==> config.mk <==
export PLATFORM = ihp-sg13g2
export DESIGN_NAME = gemm_tile_sequencer
export DESIGN_NICKNAME = d
export VERILOG_FILES = /design/src/rtl/gemm_tile_sequencer.sv
export SDC_FILE = /design/constraint.sdc
export NUM_CORES = 1
export LEC_CHECK = 0
export BUFFER_PORTS_ARGS = -buffer_cell sg13g2_buf_2
export CORE_ASPECT_RATIO = 0.75
export CORE_MARGIN = 30
export CORE_UTILIZATION = 25
export CTS_BUF_LIST = sg13g2_buf_4 sg13g2_buf_8 sg13g2_buf_16
export DETAILED_ROUTE_END_ITERATION = 12
export PLACE_DENSITY_LB_ADDON = 0.3
export RECOVER_POWER = 100
export SLEW_MARGIN = 30
export SYNTH_ARGS = -nofsm -noshare
export SYNTH_HDL_FRONTEND = slang
export SYNTH_SLANG_ARGS = --single-unit
==> constraint.sdc <==
create_clock -name clk -period 4.1 [get_ports clk]
set_input_delay 0.41 -clock clk [delete_from_list [all_inputs] [get_ports clk]]
set_output_delay 0.41 -clock clk [all_outputs]
set_load 0.02 [all_outputs]
==> src/rtl/gemm_tile_sequencer.sv <==
// Runtime tile walker for the weight-stationary systolic array.
// Walks n (outer), m (middle), k (inner) and emits one registered descriptor per tile.
module gemm_tile_sequencer #(
  parameter int unsigned SYS_ROWS = 4,
  parameter int unsigned SYS_COLS = 2,
  parameter int unsigned M_TILE   = 16,
  parameter int unsigned DIM_W    = 8
) (
  input  logic             clk,
  input  logic             rst,
  input  logic             cfg_valid,
  output logic             cfg_ready,
  input  logic [DIM_W-1:0] cfg_m,
  input  logic [DIM_W-1:0] cfg_k,
  input  logic [DIM_W-1:0] cfg_n,
  output logic             tile_valid,
  input  logic             tile_ready,
  output logic [DIM_W-1:0] tile_m_off,
  output logic [DIM_W-1:0] tile_k_off,
  output logic [DIM_W-1:0] tile_n_off,
  output logic [DIM_W-1:0] tile_m_len,
  output logic [DIM_W-1:0] tile_k_len,
  output logic [DIM_W-1:0] tile_n_len,
  output logic             tile_first_k,
  output logic             tile_last_k,
  output logic             tile_last,
  output logic             busy,
  output logic             done,
  output logic             err
);

  // One extra bit so off+step never wraps against a near-maximum dimension.
  localparam int unsigned XW = DIM_W + 1;

  typedef enum logic [1:0] {S_IDLE, S_RUN, S_FIN} state_t;

  state_t           state, state_nxt;
  logic [DIM_W-1:0] dim_m, dim_k, dim_n;
  logic             last_m, last_n;

  logic             cfg_hs, tile_hs, reject, load;
  logic [DIM_W-1:0] d_m, d_k, d_n;
  logic [DIM_W-1:0] o_m, o_k, o_n;
  logic [XW-1:0]    step_m, step_k, step_n;

  logic [XW-1:0]    sum_m, sum_k, sum_n;
  logic [XW-1:0]    rem_m, rem_k, rem_n;
  logic [DIM_W-1:0] nx_m_len, nx_k_len, nx_n_len;
  logic             nx_last_m, nx_last_k, nx_last_n;

  // State register
  always_ff @(posedge clk or posedge rst) begin
    if (rst) state <= S_IDLE;
    else     state <= state_nxt;
  end

  // Next state and selection of the offsets/dimensions for the next descriptor
  always_comb begin
    state_nxt = state;
    cfg_hs    = cfg_valid && cfg_ready;
    tile_hs   = tile_valid && tile_ready;
    reject    = 1'b0;
    load      = 1'b0;
    d_m       = dim_m;
    d_k       = dim_k;
    d_n       = dim_n;
    o_m       = tile_m_off;
    o_k       = tile_k_off;
    o_n       = tile_n_off;
    step_m    = XW'(tile_m_off) + XW'(M_TILE);
    step_k    = XW'(tile_k_off) + XW'(SYS_ROWS);
    step_n    = XW'(tile_n_off) + XW'(SYS_COLS);
    case (state)
      S_IDLE: begin
        if (cfg_hs) begin
          d_m = cfg_m;
          d_k = cfg_k;
          d_n = cfg_n;
          if (cfg_m == '0 || cfg_k == '0 || cfg_n == '0) begin
            reject = 1'b1;
          end else begin
            state_nxt = S_RUN;
            load      = 1'b1;
            o_m       = '0;
            o_k       = '0;
            o_n       = '0;
          end
        end
      end
      S_RUN: begin
        if (tile_hs) begin
          if (tile_last) begin
            state_nxt = S_FIN;
          end else begin
            load = 1'b1;
            if (!tile_last_k) begin
              o_k = DIM_W'(step_k);
            end else begin
              o_k = '0;
              if (!last_m) begin
                o_m = DIM_W'(step_m);
              end else begin
                o_m = '0;
                o_n = DIM_W'(step_n);
              end
            end
          end
        end
      end
      S_FIN:   state_nxt = S_IDLE;
      default: state_nxt = S_IDLE;
    endcase
  end

  // Lengths and flags of the next descriptor
  always_comb begin
    sum_m     = XW'(o_m) + XW'(M_TILE);
    sum_k     = XW'(o_k) + XW'(SYS_ROWS);
    sum_n     = XW'(o_n) + XW'(SYS_COLS);
    rem_m     = XW'(d_m) - XW'(o_m);
    rem_k     = XW'(d_k) - XW'(o_k);
    rem_n     = XW'(d_n) - XW'(o_n);
    nx_last_m = sum_m >= XW'(d_m);
    nx_last_k = sum_k >= XW'(d_k);
    nx_last_n = sum_n >= XW'(d_n);
    nx_m_len  = (rem_m > XW'(M_TILE))   ? DIM_W'(M_TILE)   : DIM_W'(rem_m);
    nx_k_len  = (rem_k > XW'(SYS_ROWS)) ? DIM_W'(SYS_ROWS) : DIM_W'(rem_k);
    nx_n_len  = (rem_n > XW'(SYS_COLS)) ? DIM_W'(SYS_COLS) : DIM_W'(rem_n);
  end

  // Registered outputs, latched dimensions and descriptor fields
  always_ff @(posedge clk or posedge rst) begin
    if (rst) begin
      cfg_ready    <= 1'b0;
      tile_valid   <= 1'b0;
      busy         <= 1'b0;
      done         <= 1'b0;
      err          <= 1'b0;
      dim_m        <= '0;
      dim_k        <= '0;
      dim_n        <= '0;
      last_m       <= 1'b0;
      last_n       <= 1'b0;
      tile_m_off   <= '0;
      tile_k_off   <= '0;
      tile_n_off   <= '0;
      tile_m_len   <= '0;
      tile_k_len   <= '0;
      tile_n_len   <= '0;
      tile_first_k <= 1'b0;
      tile_last_k  <= 1'b0;
      tile_last    <= 1'b0;
    end else begin
      cfg_ready  <= (state_nxt == S_IDLE);
      tile_valid <= (state_nxt == S_RUN);
      busy       <= (state_nxt == S_RUN);
      done       <= (state_nxt == S_FIN);
      err        <= reject;
      if (cfg_hs) begin
        dim_m <= cfg_m;
        dim_k <= cfg_k;
        dim_n <= cfg_n;
      end
      if (load) begin
        tile_m_off   <= o_m;
        tile_k_off   <= o_k;
        tile_n_off   <= o_n;
        tile_m_len   <= nx_m_len;
        tile_k_len   <= nx_k_len;
        tile_n_len   <= nx_n_len;
        tile_first_k <= (o_k == '0);
        tile_last_k  <= nx_last_k;
        tile_last    <= nx_last_k && nx_last_m && nx_last_n;
        last_m       <= nx_last_m;
        last_n       <= nx_last_n;
      end
    end
  end

endmodule

==> out/metrics.cfg <==
[setup_path]
arrival_ns=3.10
path_cells=buf_1 > nor4_1 > a22oi_1 > and3_2 > buf_1 > buf_1 > buf_1 > nor4_1 > and2_1 > nor3_1 > or2_1 > a221oi_1 > nand4_1 > a22oi_1
cp-startpoint=cfg_k[7]
cp_num_cells=14
path_class=input port to flip-flop
cp-end-kind=flip-flop
critical_path.max_fanout=8
rr_endpoint=tile_k_len[0]
critPathSlowestCell=nor4_1
cp_top_family=simple AND/OR/NAND/NOR gates
crit_top_cell=buf_1
crit_path_end=tile_last
r2r_cells=15
crit_buf_inv=4
critPathRequiredTime_ns=4.27
critPathMaxStageDelay_ns=0.39
reg2reg_slack_ns=1.26
cp-start-kind=input port
r2r_start=busy

[grt]
grt_start_max_net_pins=17
grt_pass1_wl_um=36950
antenna_found_initial=0
gr-total-overflow=0
grt_use_total_pct=5.004
first_global_vias=5386

[route]
first_iter_violations=203
postRouteAntennaNets=0
viasPerCell=6.482
post-route-drc-count=0
avgRoutedWirePerCell_um=31.76
drt-pass1-iter-count=4
routed_wl_um=24930
vias=5088

[sta]
period_needed_ns=2.929
drv_fanout=1
finalSetupTns_ns=0
clock.fmax_mhz=341.4
slew_violations=0
rsz0062_at_grt=no
slew_headroom_pct=83.25
post-route-period-util_pct=71.43
worstMarginPinSlew_ns=0.4200
setup_viol=0
finClkSkew_ns=0.01028
hold_ws_ns=0.2837
hold_viol_final=0

[clocking]
cts-root-buf=buf_8
postCtsSetupRepairBufs=0
clkTransAtPathRegs_ns=0.03
cts_buffers=17
cts_tree=built
h-tree-depth=4
clock_sink_count=66
clk_latency_ns=0.30
cts-hold-fix-buffers=0
clk_path_buf_depth=2
cts_resized=0

[synthesis]
synth_mux_area_share_pct=6.848
synth_comb_area_leader=simple AND/OR/NAND/NOR gates
yosys.area.top_type_share_pct=33.80
ys_seq_area_share_pct=33.80
ys_ff_latch=66
yosys.area.top_type=dfrbpq_1
synth_area_leaders=dfrbpq_1 (34%), mux2_1 (6.6%), a21oi_1 (5.5%)
synth_cell_types=39
synth_compound_area_share_pct=18.94
syn_inst=694
synth-xor-area-share_pct=3.642
synthSimpleGateAreaFrac_pct=28.47
avgSynthCellArea_um2=13.78
ys_warn_count=1
netlist_area_um2=9566

[cells_and_area]
fin_nets=801
multi_input_area_um2=5479
utilization_pct=28.41
syn2layout_area_growth_pct=11.46
drive_above_1_share_pct=7.134
ff_latch_area_um2=3233
diodes=0
fill_cells=2631

[status]
violations=max-fanout violations
status=complete, but fails checks

[power_and_ir_drop]
power.leakage_nw=1712
internal_power_mw=2.210
ir_drop_uv=3713
sw_frac_of_total_pct=34.21
clockPowerShare_pct=25.5
p_seq_share_pct=36.3
comb_power_share_pct=38.2
p_per_area_nw_per_um2=315.3
power_switching_mw=1.150
finalPower_mw=3.362

[floorplanning]
rows=44
die_w_um=285.9
tapCellCount=0
initial_core_util_pct=25.49
die_area_um2=65580
core_um2=37520
die_y_um=229.4
ios=84

[hold_path]
worst_hold_path_type=input port to flip-flop

[placement]
dp_hpwl_um=20500
place.gp.congestion=0.5008
portBuffers=69

[run]
drv_cap=0

[worst min path at each step]
stage                               end  cells past startpoint           from  slack [ns]
after detailed placement  tile_m_len[0]                      2  tile_m_len[0]        0.29
after CTS                      dim_k[1]                      3       cfg_k[1]        0.26
after global placement    tile_m_len[1]                      2  tile_m_len[1]        0.28
after global routing           dim_k[1]                      3       cfg_k[1]        0.26
final                          dim_k[1]                      3       cfg_k[1]        0.28
after floorplan                dim_n[0]                      2       dim_n[0]        0.27
[worst min-delay path, delay by kind of cell]
family,cells,cell delay (ns)
AO/OA/AOI/OAI,1,0.04
buffers and inverters,1,0.07
AND/OR/NAND/NOR,1,0.04
[area by class of cell]
| cell class | count | share of cell area (%) |
|---|---|---|
| Clock inverter | 14 | 0.7148 |
| Inverter | 40 | 2.059 |
| Sequential cell | 66 | 30.33 |
| Tie cell | 14 | 0.9530 |
| Timing Repair Buffer | 104 | 7.522 |
| Multi-Input combinational cell | 530 | 51.40 |
| Clock buffer | 17 | 7.029 |
[kinds of logic after synthesis]
family / after synthesis
AND/OR/NAND/NOR: 297
flip-flops: 66
multiplexers: 36
other: 1
buffers and inverters: 97
AO/OA/AOI/OAI: 173
XOR/XNOR: 24
[stage by stage]
stage               setup WS (ns)  instances  instance area, um^2
finish                      1.171        785                10660
detailed placement          1.041        754                 9974
global placement            1.090        754                 9974
global route               0.9037        785                10660
floorplan                   2.066        707                 9660
CTS                         1.345        785                10800
[per-layer routing]
layer   track usage, %  vias up  wire length (um)
Metal1               -     2634                 -
Metal2           10.67     2387             11830
Metal3           9.432       67             12710
Metal4               0        0               386
Metal5               0        -                 0
[registers in the layout (all words and copies together), names as in the netlist]
name	count
tile_k_off	8
tile_m_off	8
dim_k	8
err	1
dim_m	8
cfg_ready	1
tile_k_len	3
done	1
tile_n_len	2
busy	1
last_m	1
tile_last_k	1
tile_m_len	5
dim_n	8
tile_n_off	8
tile_first_k	1
tile_last	1
[cells in the mapped netlist, drive strengths merged]
library cell,instances
tielo,1
or2,12
buf,57
nand4,16
nor4,16
xor2,6
nor2,60
mux2,36
or3,4
nand3b,7
and4,5
nand2,60
a221oi,17
nand2b,11
and2,31
inv,40
and3,9
dfrbpq,66
nor2b,9
xnor2,18
o21ai,52
nor3,27
a22oi,16
a21oi,64
nand3,30
a21o,24
[power groups by stage]
stage | clock, mW | combinational, mW | sequential, mW
2_1_floorplan | 0 | 0.953 | 1.25
3_3_place_gp | 0 | 1.31 | 1.23
3_5_place_dp | 0 | 1.30 | 1.23
4_1_cts | 0.871 | 1.31 | 1.22
5_1_grt | 0.901 | 1.43 | 1.24
6_report | 0.858 | 1.28 | 1.22
[cell usage in the layout (no fill, tap or decap), types with 26 or more instances in the layout]
master / n
nand2_1: 59
buf_2: 26
buf_1: 78
nor2_1: 58
and2_1: 31
a21oi_1: 62
mux2_1: 35
o21ai_1: 52
nand3_1: 30
inv_1: 53
dfrbpq_1: 66
No activity file was read; power rests on OpenSTA's default activity.
